===== config.mk =====
export PLATFORM = asap7
export DESIGN_NAME = dmem_seq_arbiter_flat
export DESIGN_NICKNAME = d
export VERILOG_FILES = /design/src/rtl/dmem_pkg.sv /design/src/rtl/dmem_seq_arbiter_if.sv /design/src/rtl/dmem_rr_arbiter.sv /design/src/rtl/dmem_seq_arbiter.sv /design/src/flat_wrapper.sv
export SDC_FILE = /design/constraint.sdc
export NUM_CORES = 1
export LEC_CHECK = 0
export BUFFER_PORTS_ARGS = -buffer_cell BUFx2_ASAP7_75t_R
export CORE_ASPECT_RATIO = 0.75
export CORE_MARGIN = 0.75
export CORE_UTILIZATION = 50
export CORNER = TC
export CTS_BUF_LIST = BUFx8_ASAP7_75t_R
export CTS_CLUSTER_DIAMETER = 30
export CTS_CLUSTER_SIZE = 28
export DETAILED_ROUTE_END_ITERATION = 12
export GPL_TIMING_DRIVEN = 0
export PLACE_DENSITY = 0.86
export RECOVER_POWER = 100
export SYNTH_ARGS = -nofsm -noshare
export SYNTH_HDL_FRONTEND = slang
export SYNTH_SLANG_ARGS = --single-unit
export TNS_END_PERCENT = 10

===== constraint.sdc =====
# times in ps, capacitances in fF
create_clock -name clk -period 1310 [get_ports clk]
set_input_delay 131 -clock clk [delete_from_list [all_inputs] [get_ports clk]]
set_output_delay 131 -clock clk [all_outputs]
set_load 2 [all_outputs]

===== src/rtl/dmem_pkg.sv =====
// Shared types and constants for the sequenced data-memory arbiter and the
// pipeline memory stage that consumes its error flag.
package dmem_pkg;

  typedef enum logic [2:0] {
    IDLE,
    CHECK,
    XFER,
    DRAIN,
    RESP
  } state_t;

  localparam int MEM_BYTES_DEFAULT = 4096;

  localparam logic [1:0] STAT_AOK = 2'd1;
  localparam logic [1:0] STAT_ADR = 2'd2;

  // The memory stage reports an address fault as STAT_ADR.
  function automatic logic [1:0] err_to_stat(input logic err);
    return err ? STAT_ADR : STAT_AOK;
  endfunction

endpackage


===== src/rtl/dmem_seq_arbiter_if.sv =====
// Requester-side bundle of the two quadword ports (pipeline and loader/debug).
interface dmem_seq_arbiter_if;

  logic        p0_req;
  logic        p0_we;
  logic [63:0] p0_addr;
  logic [63:0] p0_wdata;
  logic        p0_done;
  logic [63:0] p0_rdata;
  logic        p0_err;

  logic        p1_req;
  logic        p1_we;
  logic [63:0] p1_addr;
  logic [63:0] p1_wdata;
  logic        p1_done;
  logic [63:0] p1_rdata;
  logic        p1_err;

  modport master (
    output p0_req, p0_we, p0_addr, p0_wdata,
    input  p0_done, p0_rdata, p0_err,
    output p1_req, p1_we, p1_addr, p1_wdata,
    input  p1_done, p1_rdata, p1_err
  );

  modport slave (
    input  p0_req, p0_we, p0_addr, p0_wdata,
    output p0_done, p0_rdata, p0_err,
    input  p1_req, p1_we, p1_addr, p1_wdata,
    output p1_done, p1_rdata, p1_err
  );

endinterface


===== src/rtl/dmem_rr_arbiter.sv =====
// Two-way round-robin grant; on a tie the port that did not win last time wins.
module dmem_rr_arbiter (
  input  logic       clk,
  input  logic       rst,
  input  logic [1:0] req,
  input  logic       accept,
  output logic [1:0] gnt
);

  logic last_grant;

  // NOTE: gnt gets a default before the case so every path assigns it and no latch is inferred.
  always_comb begin
    gnt = 2'b00;
    case (req)
      2'b01:   gnt = 2'b01;
      2'b10:   gnt = 2'b10;
      2'b11:   gnt = last_grant ? 2'b01 : 2'b10;
      default: gnt = 2'b00;
    endcase
    if (!accept) gnt = 2'b00;
  end

  always_ff @(posedge clk) begin
    if (rst) begin
      last_grant <= 1'b1;
    end else if (accept && (gnt != 2'b00)) begin
      last_grant <= gnt[1];
    end
  end

endmodule


===== src/rtl/dmem_seq_arbiter.sv =====
// Sequences 64-bit accesses from two ports into 8 little-endian byte beats on a
// byte-wide synchronous-read memory, with range check and a one-cycle done.
module dmem_seq_arbiter
  import dmem_pkg::*;
#(
  parameter int MEM_BYTES = MEM_BYTES_DEFAULT,
  parameter int AW        = 12
) (
  input  logic                clk,
  input  logic                rst,
  dmem_seq_arbiter_if.slave   bus,
  output logic                busy,
  output logic [AW-1:0]       mem_addr,
  output logic                mem_we,
  output logic [7:0]          mem_wdata,
  input  logic [7:0]          mem_rdata
);

  state_t      state;
  logic [2:0]  beat;
  logic [2:0]  beat_nxt;
  logic        sel;
  logic        lat_we;
  logic [63:0] lat_addr;
  logic [63:0] lat_wdata;
  logic [55:0] rd_acc;
  logic [1:0]  done_q;
  logic [1:0]  err_q;
  logic [63:0] rdata0_q;
  logic [63:0] rdata1_q;
  logic [1:0]  gnt;

  assign beat_nxt = beat + 3'd1;

  dmem_rr_arbiter u_rr (
    .clk    (clk),
    .rst    (rst),
    .req    ({bus.p1_req, bus.p0_req}),
    .accept (state == IDLE),
    .gnt    (gnt)
  );

  // NOTE: all state below uses non-blocking assignments so every register samples pre-edge values.
  always_ff @(posedge clk) begin
    if (rst) begin
      state     <= IDLE;
      beat      <= 3'd0;
      sel       <= 1'b0;
      lat_we    <= 1'b0;
      lat_addr  <= '0;
      lat_wdata <= '0;
      rd_acc    <= '0;
      done_q    <= 2'b00;
      err_q     <= 2'b00;
      rdata0_q  <= '0;
      rdata1_q  <= '0;
      mem_addr  <= '0;
      mem_we    <= 1'b0;
      mem_wdata <= '0;
    end else begin
      case (state)
        IDLE: begin
          if (gnt != 2'b00) begin
            sel       <= gnt[1];
            lat_we    <= gnt[1] ? bus.p1_we    : bus.p0_we;
            lat_addr  <= gnt[1] ? bus.p1_addr  : bus.p0_addr;
            lat_wdata <= gnt[1] ? bus.p1_wdata : bus.p0_wdata;
            state     <= CHECK;
          end
        end
        CHECK: begin
          // Full 64-bit compare, so high address bits can never alias into range.
          if (lat_addr > 64'(MEM_BYTES - 8)) begin
            done_q[sel] <= 1'b1;
            err_q[sel]  <= 1'b1;
            state       <= RESP;
          end else begin
            beat      <= 3'd0;
            rd_acc    <= '0;
            mem_addr  <= lat_addr[AW-1:0];
            mem_we    <= lat_we;
            mem_wdata <= lat_wdata[7:0];
            state     <= XFER;
          end
        end
        XFER: begin
          // Read data lags the address by one cycle; bytes shift in from the top.
          if (beat != 3'd0) rd_acc <= {mem_rdata, rd_acc[55:8]};
          if (beat == 3'd7) begin
            mem_we <= 1'b0;
            state  <= DRAIN;
          end else begin
            beat      <= beat_nxt;
            mem_addr  <= lat_addr[AW-1:0] + AW'(beat_nxt);
            mem_wdata <= lat_wdata[{beat_nxt, 3'b000} +: 8];
          end
        end
        DRAIN: begin
          done_q[sel] <= 1'b1;
          if (sel) rdata1_q <= lat_we ? 64'd0 : {mem_rdata, rd_acc};
          else     rdata0_q <= lat_we ? 64'd0 : {mem_rdata, rd_acc};
          state <= RESP;
        end
        RESP: begin
          done_q   <= 2'b00;
          err_q    <= 2'b00;
          rdata0_q <= '0;
          rdata1_q <= '0;
          state    <= IDLE;
        end
        default: state <= IDLE;
      endcase
    end
  end

  assign busy         = (state != IDLE);
  assign bus.p0_done  = done_q[0];
  assign bus.p0_err   = err_q[0];
  assign bus.p0_rdata = rdata0_q;
  assign bus.p1_done  = done_q[1];
  assign bus.p1_err   = err_q[1];
  assign bus.p1_rdata = rdata1_q;

endmodule


===== src/flat_wrapper.sv =====
// flat-port wrapper written by rule: the top's interface ports become plain ports
module dmem_seq_arbiter_flat import dmem_pkg::*;
#(
  parameter int MEM_BYTES = MEM_BYTES_DEFAULT,
  parameter int AW        = 12
)
  (clk, rst, busy, mem_addr, mem_we, mem_wdata, mem_rdata, bus_p0_req, bus_p0_we, bus_p0_addr, bus_p0_wdata, bus_p0_done, bus_p0_rdata, bus_p0_err, bus_p1_req, bus_p1_we, bus_p1_addr, bus_p1_wdata, bus_p1_done, bus_p1_rdata, bus_p1_err);
  dmem_seq_arbiter_if bus_i ();
  input  logic clk;
  input  logic rst;
  output logic busy;
  output logic [AW-1:0] mem_addr;
  output logic mem_we;
  output logic [7:0] mem_wdata;
  input  logic [7:0] mem_rdata;
  input wire logic [$bits(bus_i.p0_req)-1:0] bus_p0_req;
  input wire logic [$bits(bus_i.p0_we)-1:0] bus_p0_we;
  input wire logic [$bits(bus_i.p0_addr)-1:0] bus_p0_addr;
  input wire logic [$bits(bus_i.p0_wdata)-1:0] bus_p0_wdata;
  output wire logic [$bits(bus_i.p0_done)-1:0] bus_p0_done;
  output wire logic [$bits(bus_i.p0_rdata)-1:0] bus_p0_rdata;
  output wire logic [$bits(bus_i.p0_err)-1:0] bus_p0_err;
  input wire logic [$bits(bus_i.p1_req)-1:0] bus_p1_req;
  input wire logic [$bits(bus_i.p1_we)-1:0] bus_p1_we;
  input wire logic [$bits(bus_i.p1_addr)-1:0] bus_p1_addr;
  input wire logic [$bits(bus_i.p1_wdata)-1:0] bus_p1_wdata;
  output wire logic [$bits(bus_i.p1_done)-1:0] bus_p1_done;
  output wire logic [$bits(bus_i.p1_rdata)-1:0] bus_p1_rdata;
  output wire logic [$bits(bus_i.p1_err)-1:0] bus_p1_err;
  assign bus_i.p0_req = bus_p0_req;
  assign bus_i.p0_we = bus_p0_we;
  assign bus_i.p0_addr = bus_p0_addr;
  assign bus_i.p0_wdata = bus_p0_wdata;
  assign bus_p0_done = bus_i.p0_done;
  assign bus_p0_rdata = bus_i.p0_rdata;
  assign bus_p0_err = bus_i.p0_err;
  assign bus_i.p1_req = bus_p1_req;
  assign bus_i.p1_we = bus_p1_we;
  assign bus_i.p1_addr = bus_p1_addr;
  assign bus_i.p1_wdata = bus_p1_wdata;
  assign bus_p1_done = bus_i.p1_done;
  assign bus_p1_rdata = bus_i.p1_rdata;
  assign bus_p1_err = bus_i.p1_err;
  dmem_seq_arbiter #(.MEM_BYTES(MEM_BYTES), .AW(AW)) u_core (.clk(clk), .rst(rst), .bus(bus_i), .busy(busy), .mem_addr(mem_addr), .mem_we(mem_we), .mem_wdata(mem_wdata), .mem_rdata(mem_rdata));
endmodule

==> metrics.txt, run 1 <==
n_diodes=0; Skew-Pair Late Insertion Delay=86 ps; most frequent cells in the layout=607 x BUFx2, 346 x DFFHQNx1, 256 x INVx1; #FFs+latches synth=346; fill count=around 2400; largest net degree at the start of global routing=29; critical path data required time=1384 ps; gr usage total=0.133; number of H-tree levels=1; DRT Pass-1 Iters=6; global-route wire length before repair=between 9000 and 10000 µm; Final Cycle Share=0.384; final slew viol count=0; die height=between 20 and 25 µm; power density over the cells=roughly 2100 mW/mm²; Worst setup SP type=flop; Reg2Reg Depth=13; Max Cap Viol=0; placed inst area=roughly 290 µm²; core area=just under 500 µm²; I/O pin cnt=~420; proportion of layout cells with a drive suffix above 1=0.428; status=completed; Final Hold Viols=0; final setup vio count=0; WL final=6540 µm; Clock Pin Slew Worst Setup and Hold Paths=~30 ps; most common cell after layout, fill and taps aside=BUFx2; Syn Area/Cell=roughly 0.13 µm²; Die X=27.4 µm; Warnings, synthesis=1; initial core utilization=0.507; vias in the first global route=~19000; sequential area share after synthesis=0.401; RSZ-0062 raised after global routing=false; Routed M4 length=between 800 and 900 µm; Sw Ratio=0.280; crit path DAT=577 ps; IO buf count=around 420; vias per cell=just under 8; area growth from synthesis to layout=15.4%; clock root cell=BUFx8; global route total overflow=0; DRT iter0 DRCs=roughly 630; full die area=between 500 and 600 µm²; clk_skew=7.88 ps; WL per Instance=around 2.5 µm; RePlAce Congestion=a little over 0.6; final setup TNS=0 ps; worst setup path class=reg -> reg; fin area=~290 µm²; DRT M2 WL=2320 µm; post_cts resized=0; CTS tree=done; Final nets=between 2000 and 3000; Pint=approximately 0.00045 W; Setup Buffers After CTS=0; Clock power frac=0.224; Rel. slew slack=0.668; Routed Antenna Nets=0; Hold Path Class=reg -> reg; residual DRC count=0; Crit Path Max Fanout=10; Distinct cells, synth=29; measured slew at the worst slew-check pin=roughly 110 ps; combinational power share=0.212; Setup crit end kind=flop; Syn Inst Count=between 1500 and 2000; CTS Sinks=346; worst vdd ir=0.863 mV; Mapped Area=252 µm²; NetSw=about 0.00017 W; fin crit period=a little over 500 ps; WHS Path Cells=2; static leakage=around 270 nW; CTS Hold Bufs=0; number of core rows=71; WHS=67.2 ps; wire length on M3=about 3100 µm; post-synthesis net count=between 2000 and 2500; clk buf depth=3; f_max=between 1.5 and 2 GHz; via count=slightly above 20000; Reg power frac=0.565; DP HPWL=approximately 5200 µm; Num CTS Buffers=16
-- logic make-up after synthesis --
| group | Yosys count | synth area share |
|---|---|---|
| and+or+nand+nor | 622 | 0.221 |
| AOI/OAI and AO/OA | 575 | 0.271 |
| buffers and inverters | 448 | 0.102 |
| DFF | 346 | 0.401 |
| xor gates and xnor gates | 5 | 0.00319 |
| adders and majority gates | 2 | 0.00162 |
-- final timing paths --
check,from,endpoint,slack (ps)
worst min register to register,u_core.done_q[1]$_SDFFE_PP0P_,u_core.done_q[1]$_SDFFE_PP0P_,67
worst min-delay path,u_core.done_q[1]$_SDFFE_PP0P_,u_core.done_q[1]$_SDFFE_PP0P_,67
worst max register to register,u_core.beat[1]$_SDFFE_PP0P_,u_core.mem_addr[9]$_SDFFE_PP0P_,807
worst max-delay path,u_core.beat[1]$_SDFFE_PP0P_,u_core.mem_addr[9]$_SDFFE_PP0P_,807
-- power by group through the flow --
stage                     sequential, W  combinational, W  clock (W)
after floorplan                0.000362          0.000101          0
after global routing           0.000352          0.000137   0.000147
after global placement         0.000364          0.000128          0
after CTS                      0.000351          0.000131   0.000139
final                          0.000351          0.000132   0.000139
after detailed placement       0.000364          0.000130          0
-- final cells by class --
class	count	area, µm²	area share
multi-input cells	1204	125	0.430
flip-flops and latches	346	101	0.348
repair buffers	422	30.8	0.106
plain buffers	192	14.1	0.0486
inverters	256	11.2	0.0386
well taps	178	5.19	0.0179
clock buffers	17	2.97	0.0102
clock inverters	1	0.408	0.00141
-- registers in the layout (all words and copies together), names as in the netlist --
signal / cells
u_core.beat: 3
u_core.bus.p0_rdata: 64
u_core.bus.p1_rdata: 64
u_core.done_q: 2
u_core.err_q: 2
u_core.lat_addr: 64
u_core.lat_wdata: 64
u_core.lat_we: 1
u_core.mem_addr: 12
u_core.mem_wdata: 8
u_core.mem_we: 1
u_core.rd_acc: 56
u_core.sel: 1
u_core.state: 3
u_core.u_rr.last_grant: 1
-- synthesized netlist by cell type, drive strengths merged --
| cell | instances | area (µm²) |
|---|---|---|
| AOI21 | 1 | 0.117 |
| FA | 2 | 0.408 |
| AND5 | 10 | 1.17 |
| DFFHQN | 346 | 101 |
| OR2 | 9 | 0.787 |
| OA33 | 1 | 0.146 |
| AOI211 | 1 | 0.175 |
| AND3 | 157 | 13.7 |
| AND4 | 40 | 4.08 |
| INV | 256 | 11.2 |
| BUF | 192 | 14.6 |
| AO32 | 1 | 0.117 |
| OAI22 | 137 | 20.0 |
| OR3 | 24 | 2.10 |
| XOR2 | 5 | 0.802 |
| AND2 | 187 | 16.4 |
| OAI21 | 5 | 0.583 |
| AO221 | 57 | 8.31 |
| AOI22 | 1 | 0.146 |
| OA21 | 7 | 0.714 |
| OA211 | 203 | 23.7 |
| NAND2 | 178 | 15.6 |
| OR5 | 7 | 0.816 |
| NOR2 | 8 | 0.700 |
| AO21 | 161 | 14.1 |
| OR4 | 2 | 0.204 |
-- worst max-delay path: stages (launching register included) --
cell and delay [ps]:
DFFHQNx1 72, BUFx2 45, INVx1 25, NAND2x1 28, NAND2x1 30, FAx1 32
FAx1 29, INVx1 18, OR5x1 47, BUFx2 31, OR5x1 58, XOR2x2 38
AND2x2 19, AO21x1 18
-- per-layer routing --
metal	global-route usage	vias to the layer above	part of all wire
M7	0	-	0
M6	0	0	0
M5	0.0280	0	0.041
M4	0.0465	315	0.14
M3	0.268	1719	0.47
M2	0.303	10700	0.35
M1	-	7772	-
-- stage by stage --
step / instances / utilization / setup slack, ps / power, W
after global placement: 2598 / 0.580 / 819 / 0.000492
after detailed placement: 2598 / 0.580 / 813 / 0.000494
final: 2616 / 0.585 / 807 / 0.000622
after CTS: 2616 / 0.587 / 813 / 0.000621
after floorplan: 1998 / - / 851 / 0.000462
after global routing: 2616 / 0.585 / 795 / 0.000636
Power figures use the tool's default switching activity.
==> inputs of run 2 (changes only) <==
- ABC_AREA: unset -> 1
- PLACE_DENSITY: 0.86 -> 0.89
- clock period: 1310 -> 420 ps (I/O delays scaled with it)
==> run 2 against run 1 <==
  * The flow now finishes with violations (negative hold slack)
  * Sequential share of layout area down 2.3 points
  * Non-clock buffer count increased by 227
  * Sequential cell count is the same
  * Utilization rose by 3.0 points
==> metrics.txt, run 2 <==
sequential area share after synthesis=0.397 (-0.00378); n_diodes=0 (unchanged); number of core rows=72 (+1.4%); status=finished, violations left; fin area=311 µm² (+7.1%); most common cell after layout, fill and taps aside=BUFx2; Syn Inst Count=2098 (+5.0%); post-synthesis net count=2370 (+4.4%); clk_skew=9.06 ps (+1.17 ps); final slew viol count=0 (unchanged); measured slew at the worst slew-check pin=101 ps (-5.07 ps); Layout Utilization=0.616 (+0.0304); Routed Antenna Nets=0 (unchanged); Crit Path Max Fanout=10 (unchanged); register area=101 µm² (about the same); Clock Pin Slew Worst Setup and Hold Paths=32 ps (+3 ps); power density over the cells=6980 mW/mm² (+230%); slowest CP cell=DFFHQNx1; I/O pin cnt=424 (unchanged); WL final=6930 µm (+6.0%); static leakage=286 nW (+4.6%); placed inst area=290 µm² (+1.0%); Hold Path Class=in -> reg; core area=505 µm² (+1.8%); CTS Sinks=346 (unchanged); Final Hold Viols=1 (+1); Final nets=3053 (+13%); synth cell count leaders=346 x DFFHQNx1, 304 x INVx1, 250 x AO21x1; most frequent cells in the layout=810 x BUFx2, 345 x DFFHQNx1, 310 x INVx1; footprint of the multi-input gates=126 µm² (+0.60%); Reg2Reg Depth=9 (-4); largest net degree at the start of global routing=30 (+3.4%); failing checks=negative hold slack; Mapped Area=254 µm² (+0.95%); R2R Path Start=u_core.state[2]$_SDFFE_PP0P_; top_reg_cell synth=DFFHQNx1; Worst setup SP type=flop; Num CTS Buffers=16 (unchanged); area share of the largest cell type after synthesis=0.397 (-0.00378); RSZ-0062 raised after global routing=false; RePlAce Congestion=0.604 (-1.7%); fill count=2265 (-7.5%); Setup WS pre-CTS=-31.8 ps (-845 ps); Overall Power=0.00217 W (+250%); Syn Area/Cell=0.121 µm² (-3.9%); top cells by area, synth=DFFHQNx1 40%, AO21x1 8.6%, NAND2x1 7.3%; FFs w/ async S/R, synth=0 (unchanged); Rel. slew slack=0.684 (+0.0158); final setup vio count=0 (unchanged); residual DRC count=0 (unchanged); #FFs+latches synth=346 (unchanged); Die X=27.5 µm (+0.45%); clk buf depth=3 (unchanged); worst setup path start=u_core.state[2]$_SDFFE_PP0P_; full die area=578 µm² (+0.89%); R2R Setup Slk=10 ps (-797 ps); cell with the most instances after synthesis=DFFHQNx1; placed cell count=2701 (+4.0%); worst reg2reg endpoint=u_core.lat_addr[24]$_SDFFE_PP0P_; worst vdd ir=2.82 mV (+230%); WL per Instance=2.34 µm (-6.5%); CTS tree=done; Final Cycle Share=0.977 (+0.593); final std cells w/o fill=2966 (+13%); global route total overflow=0 (unchanged); initial core utilization=0.503 (-0.00439); max incr delay on CP=74 ps (+2 ps); Distinct cells, synth=30 (+3.4%); vias per cell=7.32 (-6.4%); crit path DAT=481 ps (-96 ps); Warnings, synthesis=1 (unchanged); die height=21.0 µm (+0.44%); Setup crit end=u_core.lat_addr[24]$_SDFFE_PP0P_; setup ws final=9.82 ps (-797 ps); f_max=2.44 GHz (+23%); Skew-Pair Late Insertion Delay=89 ps (+2 ps); fin crit period=410 ps (-93.0 ps); critical path data required time=491 ps (-893 ps); DP HPWL=5220 µm (+0.25%); clock root cell=BUFx8; DRT iter0 DRCs=469 (-26%); global-route wire length before repair=10400 µm (+5.7%); DRT Pass-1 Iters=4 (-2); Max Cap Viol=0 (unchanged); area growth from synthesis to layout=22.5%; IO buf count=422 (unchanged); vias in the first global route=20400 (+7.2%); via count=21700 (+6.1%); proportion of layout cells with a drive suffix above 1=0.414 (-0.0142); Setup crit end kind=flop; WHS=-1.49 ps (-68.7 ps); critical-path cell list=AND3x1, INVx3, NOR2x1, INVx1, BUFx2, BUFx2, BUFx3, NAND2x1, AND3x1; worst setup path class=reg -> reg; number of H-tree levels=1 (unchanged); gr usage total=0.141 (+0.00816); Yosys top cell by area=DFFHQNx1
run 2: area by class of cell:
| class | instances | share of cell area |
|---|---|---|
| Timing Repair Buffer | 666 | 0.157 |
| Clock buffer | 17 | 0.00956 |
| Buffer | 175 | 0.0429 |
| Multi-Input combinational cell | 1266 | 0.404 |
| Tap cell | 181 | 0.0170 |
| Sequential cell | 346 | 0.325 |
| Inverter | 310 | 0.0438 |
| Clock inverter | 5 | 0.00188 |
run 2: logic make-up (layout without fill, tap and decap cells):
| logic type | count (synthesis) | after routing | synth area share |
|---|---|---|---|
| compound gates | 739 | 739 | 0.306 |
| simple gates | 516 | 516 | 0.182 |
| buf+inv | 486 | 1173 | 0.108 |
| flops | 346 | 346 | 0.397 |
| xor+xnor | 9 | 9 | 0.00569 |
| fa+ha+maj | 2 | 2 | 0.00161 |
run 2: through the flow:
step                      hold WS [ps]  setup TNS, ps
final                            -1.49              0
after global routing             -2.91              0
after CTS                        0.126              0
after detailed placement          53.6          -83.3
after global placement            53.9          -44.4
after floorplan                   51.9         -0.790
run 2: worst min-delay path by stage:
stage / endpoint / slack [ps] / cells past startpoint / from
after global routing: u_core.state[0]$_SDFFE_PP0P_ / -3 / 4 / bus_p1_req
final: u_core.state[0]$_SDFFE_PP0P_ / -1 / 4 / bus_p1_req
after detailed placement: u_core.done_q[1]$_SDFFE_PP0P_ / 54 / 1 / u_core.done_q[1]$_SDFFE_PP0P_
after global placement: u_core.err_q[0]$_SDFFE_PP0P_ / 54 / 1 / u_core.err_q[0]$_SDFFE_PP0P_
after floorplan: u_core.rd_acc[55]$_SDFFE_PP0P_ / 52 / 2 / mem_rdata[7]
after CTS: u_core.lat_addr[50]$_SDFFE_PP0P_ / 0.1 / 4 / bus_p0_addr[50]
run 2: what timing repair did:
item                                   in CTS  in global routing
endpoints found under the hold margin     137                 10
setup buffers                               5                  8
pin swaps                                   5                  5
resized for setup                           0                  0
setup endpoints to repair                   6                  1
hold buffers                              220                 11
run 2: critical path: cells and delay by family, from the launching register on:
family / cells / cell delay, ps
buffers and inverters: 5 / 179
AND/OR/NAND/NOR: 4 / 132
flip-flops: 1 / 74
run 2: per-layer routing:
| layer | vias up | track usage | wire length [µm] |
|---|---|---|---|
| M1 | 8244 | - | - |
| M2 | 11300 | 0.314 | 2270 |
| M3 | 1876 | 0.302 | 3420 |
| M4 | 322 | 0.0380 | 971 |
| M5 | 4 | 0.0270 | 261 |
| M6 | 0 | 0 | 3 |
| M7 | - | 0 | 0 |
run 2: report_power, final:
group          internal, W  switching, W
Clock             0.000147      0.000297
Sequential         0.00107     0.0000342
Combinational     0.000307      0.000316
Total              0.00152      0.000648
==> inputs of run 3 (changes only) <==
- CTS_CLUSTER_DIAMETER: 30 -> unset
- PLACE_DENSITY: 0.89 -> 0.86
- clock period: 420 -> 380 ps (I/O delays scaled with it)
==> run 3 against run 2 <==
  * The flow now finishes without violations
  * Routed wire length shrank 0.74%
  * Critical path type unchanged
  * Critical path depth grew 4
  * Sequential share of layout area decreased by 0.73 points
  * Clock skew fell by 2.8 ps
  * Non-clock buffer count increased by 23
  * Setup slack lost 3.9 ps
==> metrics.txt, run 3 (same netlist as run 2, synthesis figures left out) <==
crit path DAT=446 ps (-35 ps); clk buf depth=3 (unchanged); critical path data required time=452 ps (-39 ps); Routed Antenna Nets=0 (unchanged); core area=505 µm² (unchanged); max incr delay on CP=69 ps (-5 ps); final setup TNS=0 ps (unchanged); initial core utilization=0.503 (unchanged); clk_skew=6.29 ps (-2.76 ps); Crit Path Max Fanout=8 (-2); Worst setup SP type=flop; slowest CP cell=DFFHQNx2; f_max=2.67 GHz (+9.7%); I/O pin cnt=424 (unchanged); die height=21.0 µm (unchanged); Setup crit end kind=flop; DRT M2 WL=2360 µm (+4.0%); Clock Pin Slew Worst Setup and Hold Paths=16 ps (-16 ps); global-route wire length before repair=10300 µm (-1.1%); static leakage=296 nW (+3.3%); DRT iter0 DRCs=428 (-8.7%); Hold Path Class=in -> reg; Final Hold Viols=0 (-1); gr busiest metal=M2; number of H-tree levels=2 (+1); vias in the first global route=20400 (-0.044%); full die area=578 µm² (unchanged); WHS=4.06 ps (+5.55 ps); WL per Instance=2.27 µm (-2.9%); Hold Crit Start=bus_p1_addr[55]; kind of cell adding the most delay to the critical path=simple AND/OR/NAND/NOR gates; M2 usage=0.314 (+0.000521); most common cell after layout, fill and taps aside=BUFx2; RePlAce Congestion=0.606 (+0.41%); Die X=27.5 µm (unchanged); GR Util M4=0.0446 (+0.00664); largest net degree at the start of global routing=17 (-43%); worst vdd ir=2.85 mV (+1.2%); fin crit period=374 ps (-36.1 ps); most frequent cells in the layout=829 x BUFx2, 345 x DFFHQNx1, 316 x INVx1; wire length on M3=3280 µm (-4.3%); Rel. slew slack=0.611 (-0.0732); Layout Utilization=0.630 (+0.0142); status=completed; area growth from synthesis to layout=25.3%; residual DRC count=0 (unchanged); CTS Sinks=346 (unchanged); gr usage total=0.140 (-0.000696); n_diodes=0 (unchanged); Max Cap Viol=0 (unchanged); R2R Path Start=u_core.beat[1]$_SDFFE_PP0P_; setup ws final=5.96 ps (-3.86 ps); Skew-Pair Late Insertion Delay=87 ps (-2 ps); measured slew at the worst slew-check pin=125 ps (+23.4 ps); proportion of layout cells with a drive suffix above 1=0.426 (+0.0116); worst reg2reg endpoint=u_core.mem_addr[9]$_SDFFE_PP0P_; final setup vio count=0 (unchanged); via count=21700 (+0.14%); WL final=6880 µm (-0.74%); IO buf count=422 (unchanged); Routed M4 length=936 µm (-3.6%); Num CTS Buffers=40 (+24); final slew viol count=0 (unchanged); Final Cycle Share=0.984 (+0.00769); DRT Pass-1 Iters=4 (unchanged); Setup WS pre-CTS=-70.3 ps (-38.5 ps); critical-path cell list=BUFx3, NOR2x2, XOR2x2, INVx2, BUFx6f, FAx1, NAND2x1, NOR2x2, NAND2x2, NOR2x1, XOR2x2, OAI21x1, NOR2x1; DP HPWL=5170 µm (-1.0%); CP Buf/Inv Count=3 (-2); worst setup path class=reg -> reg; R2R Setup Slk=6 ps (-4 ps); clock root cell=BUFx8; hold endpoint=u_core.lat_addr[55]$_SDFFE_PP0P_; CTS tree=done; WHS Path Cells=4 (unchanged); RSZ-0062 raised after global routing=true; Final nets=3100 (+1.5%); power density over the cells=8530 mW/mm² (+22%); vias per cell=7.17 (-2.0%); global route total overflow=0 (unchanged); Reg2Reg Depth=13 (+4); number of core rows=72 (unchanged); M3 global-route usage=0.286 (-0.0169)
run 3: where the power goes:
part / switching (W) / internal [W]
clock: 0.000377 / 0.000410
sequential: 0.0000371 / 0.00119
combinational: 0.000349 / 0.000347
total: 0.000764 / 0.00195
run 3: stage by stage:
step           std cells  total power [W]  instance area (µm²)
6_report            3031          0.00271                  318
5_1_grt             3031          0.00278                  318
4_1_cts             3010          0.00270                  317
3_5_place_dp        2701          0.00188                  290
3_3_place_gp        2701          0.00187                  290
2_1_floorplan       2098          0.00174                  254
run 3: how the worst max path moves through the flow:
stage | from | end | slack (ps) | depth (start not counted)
3_3_place_gp | u_core.beat[1]$_SDFFE_PP0P_ | u_core.mem_addr[9]$_SDFFE_PP0P_ | -63 | 14
3_5_place_dp | u_core.beat[1]$_SDFFE_PP0P_ | u_core.mem_addr[9]$_SDFFE_PP0P_ | -70 | 14
4_1_cts | u_core.beat[1]$_SDFFE_PP0P_ | u_core.mem_addr[9]$_SDFFE_PP0P_ | 11 | 13
6_report | u_core.beat[1]$_SDFFE_PP0P_ | u_core.mem_addr[9]$_SDFFE_PP0P_ | 6 | 13
2_1_floorplan | u_core.beat[1]$_SDFFE_PP0P_ | u_core.mem_addr[9]$_SDFFE_PP0P_ | -41 | 14
5_1_grt | u_core.state[0]$_SDFFE_PP0P_ | u_core.lat_addr[58]$_SDFFE_PP0P_ | -1 | 9
run 3: tightest hold or removal path: cells and delay by family:
family,cells,cell delay [ps]
buf+inv,2,33
compound gates,1,19
simple gates,1,14
run 3: final cells by class:
cell class / instances / area (µm²)
flip-flops and latches: 346 / 101
clock buffers: 45 / 7.87
repair buffers: 691 / 50.6
fillers: 2359 / 187
inverters: 310 / 13.7
well taps: 181 / 5.28
clock inverters: 19 / 0.933
plain buffers: 173 / 13.2
multi-input cells: 1266 / 126
run 3: routing by layer:
| layer | up-vias | part of all wire |
|---|---|---|
| M1 | 8356 | - |
| M2 | 11200 | 0.34 |
| M3 | 1843 | 0.48 |
| M4 | 366 | 0.14 |
| M5 | 4 | 0.043 |
| M6 | 0 | 0.0010 |
| M7 | - | 0 |
run 3: repair_timing:
action,in CTS,in global routing
hold buffers,236,19
setup buffers,11,3
gates resized for setup,1,2
endpoints found under the hold margin,138,13
pin swaps,8,9
endpoints found under the setup margin,9,1
